===== src/rtl/encrypt_function_4_stage.sv =====
// Two-stage encryption pipeline: masks 60-bit plaintext with an LFSR-derived key
// pattern and emits {key, masked word, tag} frames. Optional macro: ENC4_SEQ_TAG_EN.
module encrypt_function_4_stage #(
    parameter logic [10:0] SEED_RESET = 11'h2A5
) (
    input  logic        Clk,
    input  logic        Rst_n,
    input  logic        in_valid,
    output logic        in_ready,
    input  logic [59:0] in_data,
    input  logic        seed_load,
    input  logic [10:0] seed_value,
    output logic        out_valid,
    input  logic        out_ready,
    output logic [77:0] out_data
);

    localparam int unsigned DATA_W  = 60;
    localparam int unsigned KEY_W   = 11;
    localparam int unsigned TAG_W   = 6;
    localparam int unsigned X_W     = DATA_W + 1;
    localparam int unsigned FRAME_W = KEY_W + X_W + TAG_W;

    logic               s1_valid;
    logic [DATA_W-1:0]  s1_data;
    logic               s1_par;
    logic [KEY_W-1:0]   s1_key;
    logic [KEY_W-1:0]   lfsr;
    logic [TAG_W-1:0]   frame_tag;
    logic [DATA_W-1:0]  mask;
    logic [X_W-1:0]     sum;
    logic [FRAME_W-1:0] frame_next;
    logic               s1_advance;
    logic               accept;

    // S2 is the output register, so S1 may move whenever it is empty or being drained
    assign s1_advance = !out_valid || out_ready;
    assign in_ready   = !s1_valid || s1_advance;
    assign accept     = in_valid && in_ready;

    // Key generator; a seed load overrides the advance, zero seeds map to 1
    always_ff @(posedge Clk or negedge Rst_n) begin
        if (!Rst_n) begin
            lfsr <= SEED_RESET;
        end else if (seed_load) begin
            lfsr <= (seed_value == '0) ? KEY_W'(1) : seed_value;
        end else if (accept) begin
            lfsr <= {lfsr[9:0], lfsr[10] ^ lfsr[8]};
        end
    end

`ifdef ENC4_SEQ_TAG_EN
    logic [TAG_W-1:0] tag_cnt;
    logic [TAG_W-1:0] s1_tag;

    always_ff @(posedge Clk or negedge Rst_n) begin
        if (!Rst_n) begin
            tag_cnt <= '0;
            s1_tag  <= '0;
        end else if (accept) begin
            tag_cnt <= tag_cnt + TAG_W'(1);
            s1_tag  <= tag_cnt;
        end
    end

    assign frame_tag = s1_tag;
`else
    assign frame_tag = '0;
`endif

    // Stage 1: capture plaintext, its parity and the key current at acceptance
    always_ff @(posedge Clk or negedge Rst_n) begin
        if (!Rst_n) begin
            s1_valid <= 1'b0;
            s1_data  <= '0;
            s1_par   <= 1'b0;
            s1_key   <= '0;
        end else if (accept) begin
            s1_valid <= 1'b1;
            s1_data  <= in_data;
            s1_par   <= ^in_data;
            s1_key   <= lfsr;
        end else if (s1_advance) begin
            s1_valid <= 1'b0;
        end
    end

    // Mask pattern and modular add; the carry out of the top bit is dropped
    always_comb begin
        mask         = '0;
        mask[10:0]   = s1_key;
        mask[21:11]  = ~s1_key;
        mask[32:22]  = ~s1_key;
        mask[43:33]  = s1_key;
        mask[54:44]  = ~s1_key;
        mask[59:55]  = s1_key[4:0];
        sum          = {s1_data, s1_par} + {1'b0, mask};
        frame_next   = {s1_key, sum, frame_tag};
    end

    // Stage 2: output register, held while the consumer stalls
    always_ff @(posedge Clk or negedge Rst_n) begin
        if (!Rst_n) begin
            out_valid <= 1'b0;
            out_data  <= '0;
        end else if (s1_advance) begin
            out_valid <= s1_valid;
            if (s1_valid) begin
                out_data <= frame_next;
            end
        end
    end

endmodule


===== config.mk =====
export PLATFORM = ihp-sg13g2
export DESIGN_NAME = encrypt_function_4_stage
export DESIGN_NICKNAME = d
export VERILOG_FILES = /design/src/rtl/encrypt_function_4_stage.sv
export SDC_FILE = /design/constraint.sdc
export NUM_CORES = 1
export LEC_CHECK = 0
export BUFFER_PORTS_ARGS = -buffer_cell sg13g2_buf_4
export CAP_MARGIN = 20
export CORE_AREA = 18 18 207 210
export CTS_CLUSTER_SIZE = 7
export DETAILED_ROUTE_END_ITERATION = 8
export DIE_AREA = 0 0 225 228
export GPL_ROUTABILITY_DRIVEN = 1
export PLACE_DENSITY_LB_ADDON = 0.2
export REMOVE_ABC_BUFFERS = 1
export SLEW_MARGIN = 30
export SYNTH_ARGS = -nofsm -noshare
export SYNTH_HDL_FRONTEND = slang
export SYNTH_SLANG_ARGS = --single-unit
export TNS_END_PERCENT = 100

===== constraint.sdc =====
create_clock -name Clk -period 2.6 [get_ports Clk]
set_clock_uncertainty 0.1 [all_clocks]
set_input_delay 0.13 -clock Clk [delete_from_list [all_inputs] [get_ports Clk]]
set_output_delay 0.13 -clock Clk [all_outputs]
set_load 0.05 [all_outputs]

==> results of run 1 <==
-- synth_stat cells, types with 25 or more instances --
master,count
inv_1,43
nor2_1,84
nor3_1,25
xnor2_1,112
o21ai_1,182
mux2_1,43
a21o_1,31
nand2_1,159
a21oi_1,77
dfrbpq_1,157
a221oi_1,25
buf_1,91
nand2b_1,31
xor2_1,61
-- kinds of logic (layout without fill, tap and decap cells) --
group | Yosys count | in the layout | share of synthesized area [%]
other | 1 | 6 | 0.0391
XOR/XNOR | 173 | 173 | 13.5
flip-flops | 157 | 157 | 41.5
AO/OA/AOI/OAI | 321 | 321 | 17.1
buffers and inverters | 142 | 580 | 5.32
AND/OR/NAND/NOR | 406 | 406 | 18.3
multiplexers | 43 | 43 | 4.21
-- flip-flops by register name, summed over array words and instances, names as in the netlist --
name and cells:
lfsr 11, out_data 72, out_valid 1, s1_data 60, s1_key 11, s1_par 1
s1_valid 1
-- cell type report --
class,count,area [um2]
fill,1667,10600
multi-input combinational,943,10000
clock buffer,49,1500
timing repair buffer,485,5520
inverter,43,238
sequential,157,7710
tie,6,43.5
clock inverter,3,16.3
-- power by group through the flow --
stage          Clock, mW  Sequential, mW  Combinational, mW
5_1_grt             2.79            4.56               4.43
4_1_cts             2.68            4.49               4.04
3_3_place_gp           0            4.50               3.86
2_1_floorplan          0            5.27               1.58
3_5_place_dp           0            4.51               3.91
6_report            2.65            4.50               4.13
-- timing repair --
item,in CTS,in global routing
hold buffers,84,0
pin swaps,5,48
setup buffers,5,19
endpoints found under the hold margin,77,0
gates resized for setup,11,40
gates cloned,0,0
endpoints found under the setup margin,5,14
-- routing by layer --
layer | part of all wire [%] | GRT usage [%] | vias up | wire [um]
Metal1 | - | - | 5202 | -
Metal2 | 51 | 30.1 | 4833 | 24000
Metal3 | 44 | 19.0 | 340 | 20900
Metal4 | 4.6 | 0.0694 | 2 | 2180
Metal5 | 0.030 | 0 | - | 14
-- critical path, delay by kind of cell (launching register included) --
family,cells,cell delay (ns)
AOI/OAI and AO/OA,8,1.03
xor gates and xnor gates,2,0.26
buffers and inverters,3,0.42
DFF,1,0.18
and+or+nand+nor,4,0.42
-- stage by stage --
step           util [%]  cell area (um2)  hold slack [ns]  power [mW]
2_1_floorplan         -            17800            0.111        6.85
3_3_place_gp       61.0            21800            0.175        8.37
3_5_place_dp       61.0            21800            0.179        8.42
4_1_cts            69.4            24700            0.172        11.2
5_1_grt            70.2            25000            0.161        11.8
6_report           70.2            25000            0.183        11.3
-- final timing paths --
check | depth (start not counted) | to
worst max-delay path | 17 | out_data[64]
worst min-delay path | 2 | out_data[50]
worst min register to register | 2 | out_data[50]
min in group asynchronous | 2 | s1_data[5]
max in group asynchronous | 6 | out_data[45]
worst max register to register | 17 | out_data[64]
==> reports/results.ini, run 1 <==
[detailed_routing]
drc = 0
wire_per_inst_um = 28.0
vias = 10400
drtIter0Drc = 563
viasPerCell = 6.15
firstDrtPassIters = 4
ant_nets = 0
drt-total-wl_mm = 47.1

[worst_setup_path]
cp_common_cell = o21ai_1
path_class = flip-flop to flip-flop
cp.required_ns = 2.73
cp-startpoint = s1_key[6]
start_kind = flip-flop
cp_max_fo = 8
cp.arrival_ns = 2.69
max_stage_delay_ns = 0.19
rr_startpoint = s1_key[6]
slowest_stage = buf_1
cp-end-kind = flip-flop
rrSetupSlack_ns = 0.05
path_cells = buf_8, buf_1, xor2_1, and4_1, o21ai_1, a21o_1, nand3b_1, a22oi_1, a221oi_1, buf_2, nor3_2, nor4_2, a21o_1, o21ai_1, o21ai_1, xnor2_1, o21ai_1

[run_status]
violations = fanout limit
status = complete, but fails checks

[timing]
finalHoldViolations = 0
min_period_ns = 2.55
slew_violations = 0
setup_viol = 0
max_freq_ghz = 0.391
slew_headroom_pct = 86.2
fin_tns_setup_ns = 0
fin_ws_ns = 0.0454
rsz0062_at_grt = yes
finalCritPeriodShare_pct = 98.3
tightest_slew_ns = 0.345
drv_fanout = 1

[power]
pwr-share-seq_pct = 39.9
internal_power_mw = 7.66
comb_power_share_pct = 36.6
p_sw_mw = 3.62
pwr-share-clk_pct = 23.5
p_leak_nw = 874
switching_share_pct = 32.1
powerDensity_mw_per_mm2 = 451
ir_drop_v = 0.00778

[synth]
avgSynthCellArea_um2 = 14.9
syn_inst = 1243
synth-seq-area-share_pct = 41.5
synthFlopType = dfrbpq_1
synthTopCellsByArea = dfrbpq_1 41%, o21ai_1 8.9%, xnor2_1 8.8%
yosys_warnings = 1
ys_ff_latch = 157
yosysUniqueCellTypes = 33
netlist.area_leader.share_pct = 41.5
synth_top_cell_by_area = dfrbpq_1
synth_area_mm2 = 0.0185

[die]
die_h_um = 228
core-area_mm2 = 0.0357
die-area_mm2 = 0.0513
initial_core_util_pct = 52.0
io_pins = 156
die_w_um = 225
num_rows = 50
nWellTaps = 0

[cts]
cts_tree = built
cts_buffers = 49
clk_latency_ns = 0.38
ctsHtreeMaxLevel = 5
cts_sinks = 157
clock_path_buffers = 3
clkTransAtPathRegs_ns = 0.03
cts-root-buf = buf_8

[layout]
drive_gt1_share_pct = 16.0
final_common_cell = buf_1
antennaDiodeCount = 0
area_delta_synth_final_pct = 35.0
layout.nets = 1761
final_cells = 1686
final_cell_mix = 218 x buf_1, 182 x o21ai_1, 158 x nand2_1

[place]
finalWeightedCongestion = 0.525
io_buffers = 149
place_inst = 1529
dp_hpwl_mm = 36.4
post-place-ws_ns = -0.0892

[global_routing]
grt_pass1_vias = 10200
grt_max_degree = 17
grt_overflow = 0
grt_pass1_wl_mm = 70.9
grt_antenna_before_repair = 0
grtUsageTotal_pct = 12.0

[job]
cap_violations = 0

[hold_path]
hold_path_startpoint = out_data[50]
hold_path_class = flip-flop to flip-flop

No activity file was read; power rests on OpenSTA's default activity.
==> run 2, diff against run 1 <==
- CORE_AREA: 18 18 207 210 -> 18 18 205 208
- CTS_BUF_LIST: not set -> sg13g2_buf_8
- DIE_AREA: 0 0 225 228 -> 0 0 223 226
- MAX_ROUTING_LAYER: not set -> Metal4
==> run 2 against run 1 <==
The run ends with fanout limit, setup timing unresolved. Hold slack got worse by 0.12 ns. Total power fell by 4.2%. Global-route usage increased by 5.1 points. Fmax is 3.0% lower. Sequential cell count did not move. Die area shrank 1.8%. Via count rose by 0.32%. Sequential share of layout area increased by 0.43 points. Non-clock buffer count decreased by 2. Utilization decreased by 0.28 points. Critical path depth increased by 1. Critical path type unchanged.
==> reports/results.ini, run 2 (synthesis gave the netlist of run 1 again) <==
[detailed_routing]
viasPerCell = 6.18
drc = 0
drtIter0Drc = 710
wl_metal2_mm = 23.8
firstDrtPassIters = 4
drt-total-wl_mm = 47.9
ant_nets = 0
dr_wl_metal3_mm = 21.3
wl_metal4_mm = 2.86
vias = 10400
wire_per_inst_um = 28.4

[power]
ir_drop_v = 0.00879
powerDensity_mw_per_mm2 = 438
p_sw_mw = 3.58
pwr-share-seq_pct = 41.6
power_mw = 10.8
p_leak_nw = 857
pwr-share-clk_pct = 19.7
comb_power_share_pct = 38.7
switching_share_pct = 33.1
internal_power_mw = 7.23

[timing]
fin_ws_ns = -0.0344
finalHoldViolations = 0
max_freq_ghz = 0.380
drv_fanout = 1
setup_viol = 4
finalCritPeriodShare_pct = 101
slew_violations = 0
whs_ns = 0.0651
min_period_ns = 2.63
slew_headroom_pct = 87.3
rsz0062_at_grt = yes
tightest_slew_ns = 0.319

[layout]
post-route-util_pct = 69.9
multiInputGateArea_mm2 = 0.0100
design_area_mm2 = 0.0247
layout.nets = 1759
fillCellCount = 1662
largest_reg_flops = 72
final_common_cell = buf_1
final_cell_mix = 219 x buf_1, 182 x o21ai_1, 158 x nand2_1
drive_gt1_share_pct = 16.4
antennaDiodeCount = 0
reg.largest.list = out_data x72, s1_data x60
regMostFlops = out_data
area_delta_synth_final_pct = 33.1
seq_area_mm2 = 0.00771

[die]
core-area_mm2 = 0.0353
die_h_um = 226
io_pins = 156
nWellTaps = 0
num_rows = 50
die_w_um = 223
die-area_mm2 = 0.0504
initial_core_util_pct = 52.5

[run_status]
status = complete, but fails checks
violations = fanout limit, setup timing

[worst_setup_path]
cp.arrival_ns = 2.71
cp-end-kind = flip-flop
cp.required_ns = 2.68
path_class = flip-flop to flip-flop
rrSetupSlack_ns = -0.03
reg2reg_to = out_data[64]
rr_worst_depth = 18
rr_startpoint = s1_key[0]
start_kind = flip-flop
cp_max_fo = 5

[place]
dp_hpwl_mm = 37.0
dpl_cell_area_mm2 = 0.0218
io_buffers = 149
finalWeightedCongestion = 0.667

[cts]
clkTransAtPathRegs_ns = 0.02
clock_path_buffers = 3
cts_sinks = 157
cts_buffers = 49
ctsHtreeMaxLevel = 5
cts_tree = built
clk_latency_ns = 0.31
cts-root-buf = buf_8

[hold_path]
hold_path_class = primary input to flip-flop
min_path_cells = 5
min_to = lfsr[0]
hold_path_startpoint = seed_value[9]

[global_routing]
grt_overflow = 0
grt_pass1_vias = 10300
grt_max_degree = 17
grt_antenna_before_repair = 0
grtUsageTotal_pct = 17.1
grt_pass1_wl_mm = 71.6

[job]
cap_violations = 0

## run 2: worst max path at each step
stage,start,to,slack (ns),depth (start not counted)
floorplan,s1_key[3],out_data[65],-0.14,15
global placement,s1_key[0],out_data[57],-0.07,18
detailed placement,s1_key[0],out_data[57],-0.10,18
CTS,s1_key[0],out_data[66],0.008,16
global route,s1_key[0],out_data[65],-0.20,18
finish,s1_key[0],out_data[64],-0.03,18
## run 2: stage by stage
stage	worst slack (ns)	setup TNS (ns)	std cells
finish	-0.0344	-0.0842	1684
global route	-0.199	-1.26	1684
CTS	0.00800	0	1658
detailed placement	-0.101	-0.252	1530
global placement	-0.0718	-0.0718	1530
floorplan	-0.139	-4.92	1149
## run 2: worst max-delay path, stage by stage, from the launching register on
cell	delay [ns]
dfrbpq_2	0.19
a21o_1	0.13
a221oi_1	0.14
buf_2	0.13
buf_1	0.08
nor2_1	0.05
o21ai_1	0.20
a21o_1	0.17
nand3b_1	0.15
a22oi_1	0.21
a221oi_1	0.11
buf_2	0.11
nor3_2	0.09
nor4_2	0.07
buf_1	0.08
o21ai_1	0.18
o21ai_1	0.12
xnor2_1	0.11
o21ai_1	0.09
## run 2: metal layers
metal	track usage, %	up-vias	share of wire [%]
Metal3	20.1	406	44
Metal1	-	5195	-
Metal4	0.436	0	6.0
Metal5	-	-	0
Metal2	30.0	4809	50
## run 2: cell type report
| type | count | share of cell area, % |
|---|---|---|
| clock inverters | 3 | 0.0662 |
| flip-flops and latches | 157 | 31.2 |
| tie cells | 6 | 0.176 |
| repair buffers | 483 | 22.2 |
| inverters | 43 | 0.948 |
| multi-input cells | 943 | 40.7 |
| clock buffers | 49 | 4.68 |
## run 2: timing repair
item | CTS | global route
endpoints found under the setup margin | 7 | 15
cloned | 0 | 0
resized for setup | 5 | 56
setup buffers | 1 | 26
endpoints found under the hold margin | 73 | 0
hold buffers | 75 | 0
pin swaps | 2 | 58
## run 2: power groups by stage
stage	combinational [mW]	sequential (mW)	clock, mW
floorplan	1.58	5.27	0
global placement	3.88	4.50	0
detailed placement	3.94	4.50	0
CTS	4.04	4.49	2.15
global route	4.48	4.56	2.26
finish	4.18	4.50	2.13
==> run 3, diff against run 2 <==
- CORE_AREA: 18 18 205 208 -> 18 18 203 206
- CTS_CLUSTER_DIAMETER: not set -> 40
- DIE_AREA: 0 0 223 226 -> 0 0 221 224
- SKIP_LAST_GASP: not set -> 1
- clock period: 2.6 -> 3.2 ns (I/O delays scaled with it)
==> run 3 against run 2 <==
The flow finishes with violations (fanout limit). Register-to-register slack gained 0.25 ns. Sequential share of layout area increased by 1.8 points. Hold slack better by 0.035 ns. Non-clock buffer count shrank 138.
==> reports/results.ini, run 3 (synthesis gave the netlist of run 1 again) <==
[run_status]
status = complete, but fails checks
violations = fanout limit

[place]
io_buffers = 149
place_inst = 1415
dp_hpwl_mm = 35.2
finalWeightedCongestion = 0.661

[timing]
max_freq_ghz = 0.335
tightest_slew_ns = 0.381
setup_viol = 0
whs_ns = 0.0999
slew_violations = 0
slew_headroom_pct = 84.8
finalHoldViolations = 0
rsz0062_at_grt = no
finalCritPeriodShare_pct = 93.3
fin_tns_setup_ns = 0
drv_fanout = 1
min_period_ns = 2.99

[worst_setup_path]
path_cells = buf_1, xor2_1, nor3_1, nand2_1, or4_1, a21o_1, nand3b_1, a22oi_1, a221oi_1, nor3_1, nor4_1, a21o_1, o21ai_1, o21ai_1, xnor2_1, o21ai_1
crit_family = simple AND/OR/NAND/NOR gates
crit_buf_inv = 1
rrSetupSlack_ns = 0.21
cp.arrival_ns = 3.07
rr_startpoint = s1_key[10]
cp.required_ns = 3.28
start_kind = flip-flop
reg2reg_to = out_data[64]
path_class = flip-flop to flip-flop
cp-end-kind = flip-flop
rr_worst_depth = 16
cp_max_fo = 8
slowest_stage = dfrbpq_1
max_stage_delay_ns = 0.29
cp_common_cell = o21ai_1

[cts]
postCtsSetupRepairBufs = 0
ctsHtreeMaxLevel = 5
clk_latency_ns = 0.31
cts_buffers = 49
clkTransAtPathRegs_ns = 0.03
cts_sinks = 157
cts-root-buf = buf_8
cts_tree = built
clock_path_buffers = 3

[power]
powerDensity_mw_per_mm2 = 364
ir_drop_v = 0.0106
power_mw = 8.49
p_leak_nw = 853

[layout]
final_common_cell = o21ai_1
layout.nets = 1621
fillCellCount = 1653
drive_gt1_share_pct = 13.5
largest_reg_flops = 72
area_delta_synth_final_pct = 25.7
regMostFlops = out_data
post-route-util_pct = 68.3
seq_area_mm2 = 0.00769
final_cells = 1546
antennaDiodeCount = 0
multiInputGateArea_mm2 = 0.00986
final_cell_mix = 182 x o21ai_1, 159 x nand2_1, 157 x dfrbpq_1
reg.largest.list = out_data x72, s1_data x60

[detailed_routing]
wl_metal4_mm = 1.79
wl_metal2_mm = 22.5
drtIter0Drc = 616
vias = 9795
dr_wl_metal3_mm = 20.5
firstDrtPassIters = 5
drc = 0
ant_nets = 0
drt-total-wl_mm = 44.9
viasPerCell = 6.34
wire_per_inst_um = 29.0

[die]
die_w_um = 221
io_pins = 156
initial_core_util_pct = 54.3
die-area_mm2 = 0.0495
die_h_um = 224
num_rows = 49
nWellTaps = 0
core-area_mm2 = 0.0341

[hold_path]
min_path_cells = 5
hold_path_startpoint = seed_value[9]
hold_path_class = primary input to flip-flop
min_to = lfsr[0]

[global_routing]
grt_use_metal2_pct = 28.4
grt_overflow = 0
grtUsageTotal_pct = 16.5
grt_max_degree = 17
grt_pass1_vias = 9966
grt_antenna_before_repair = 0
top_usage_layer = Metal2
metal4_usage_pct = 0.209
use_metal3_pct = 19.9
grt_pass1_wl_mm = 68.5

[job]
cap_violations = 0

## run 3: cell count changes in the layout (fill, tap and decap cells not counted), moves of 3 or more
cell	previous run	this run
a21oi_1	68	77
a21oi_2	10	1
buf_1	219	110
buf_2	28	7
buf_4	152	149
buf_8	58	49
dfrbpq_1	147	157
dfrbpq_2	10	0
dlygate4sd3_1	75	79
nor3_1	17	25
nor3_2	9	1
nor4_1	7	12
nor4_2	6	1
## run 3: cell type report
class | count | area share [%]
Clock buffer | 49 | 4.96
Clock inverter | 3 | 0.0700
Inverter | 43 | 1.00
Multi-Input combinational cell | 943 | 42.3
Sequential cell | 157 | 33.0
Tie cell | 6 | 0.187
Timing Repair Buffer | 345 | 18.5
## run 3: routing by layer
layer	vias up	share of wire [%]
Metal5	-	0
Metal4	0	4.0
Metal3	300	46
Metal2	4581	50
Metal1	4914	-
## run 3: timing repair
item | in CTS | in global routing
hold endpoints to repair | 77 | 0
endpoints found under the setup margin | 0 | 3
hold buffers | 79 | 0
gates resized for setup | 0 | 1
## run 3: worst max path at each step
stage	cells after the start	endpoint	slack, ns	startpoint
finish	16	out_data[64]	0.21	s1_key[10]
global route	15	out_data[65]	0.01	s1_key[0]
CTS	16	out_data[66]	0.20	s1_key[0]
detailed placement	16	out_data[64]	0.21	s1_key[0]
global placement	16	out_data[66]	0.26	s1_key[0]
floorplan	15	out_data[65]	0.46	s1_key[3]
## run 3: tightest hold or removal path: stages
cell	delay, ns
buf_4	0.07
nor4_1	0.04
nand3_1	0.04
nand3b_1	0.09
o21ai_1	0.04
## run 3: metrics by stage
stage               cell area, um2  worst slack [ns]
floorplan                    17800             0.461
global placement             20800             0.255
detailed placement           20800             0.213
CTS                          23300             0.200
global route                 23300            0.0146
finish                       23300             0.214
## run 3: power by group
group	total (mW)	internal, mW	switching [mW]
registers	3.66	3.37	0.298
logic	3.09	1.21	1.88
clock network	1.74	1.12	0.614
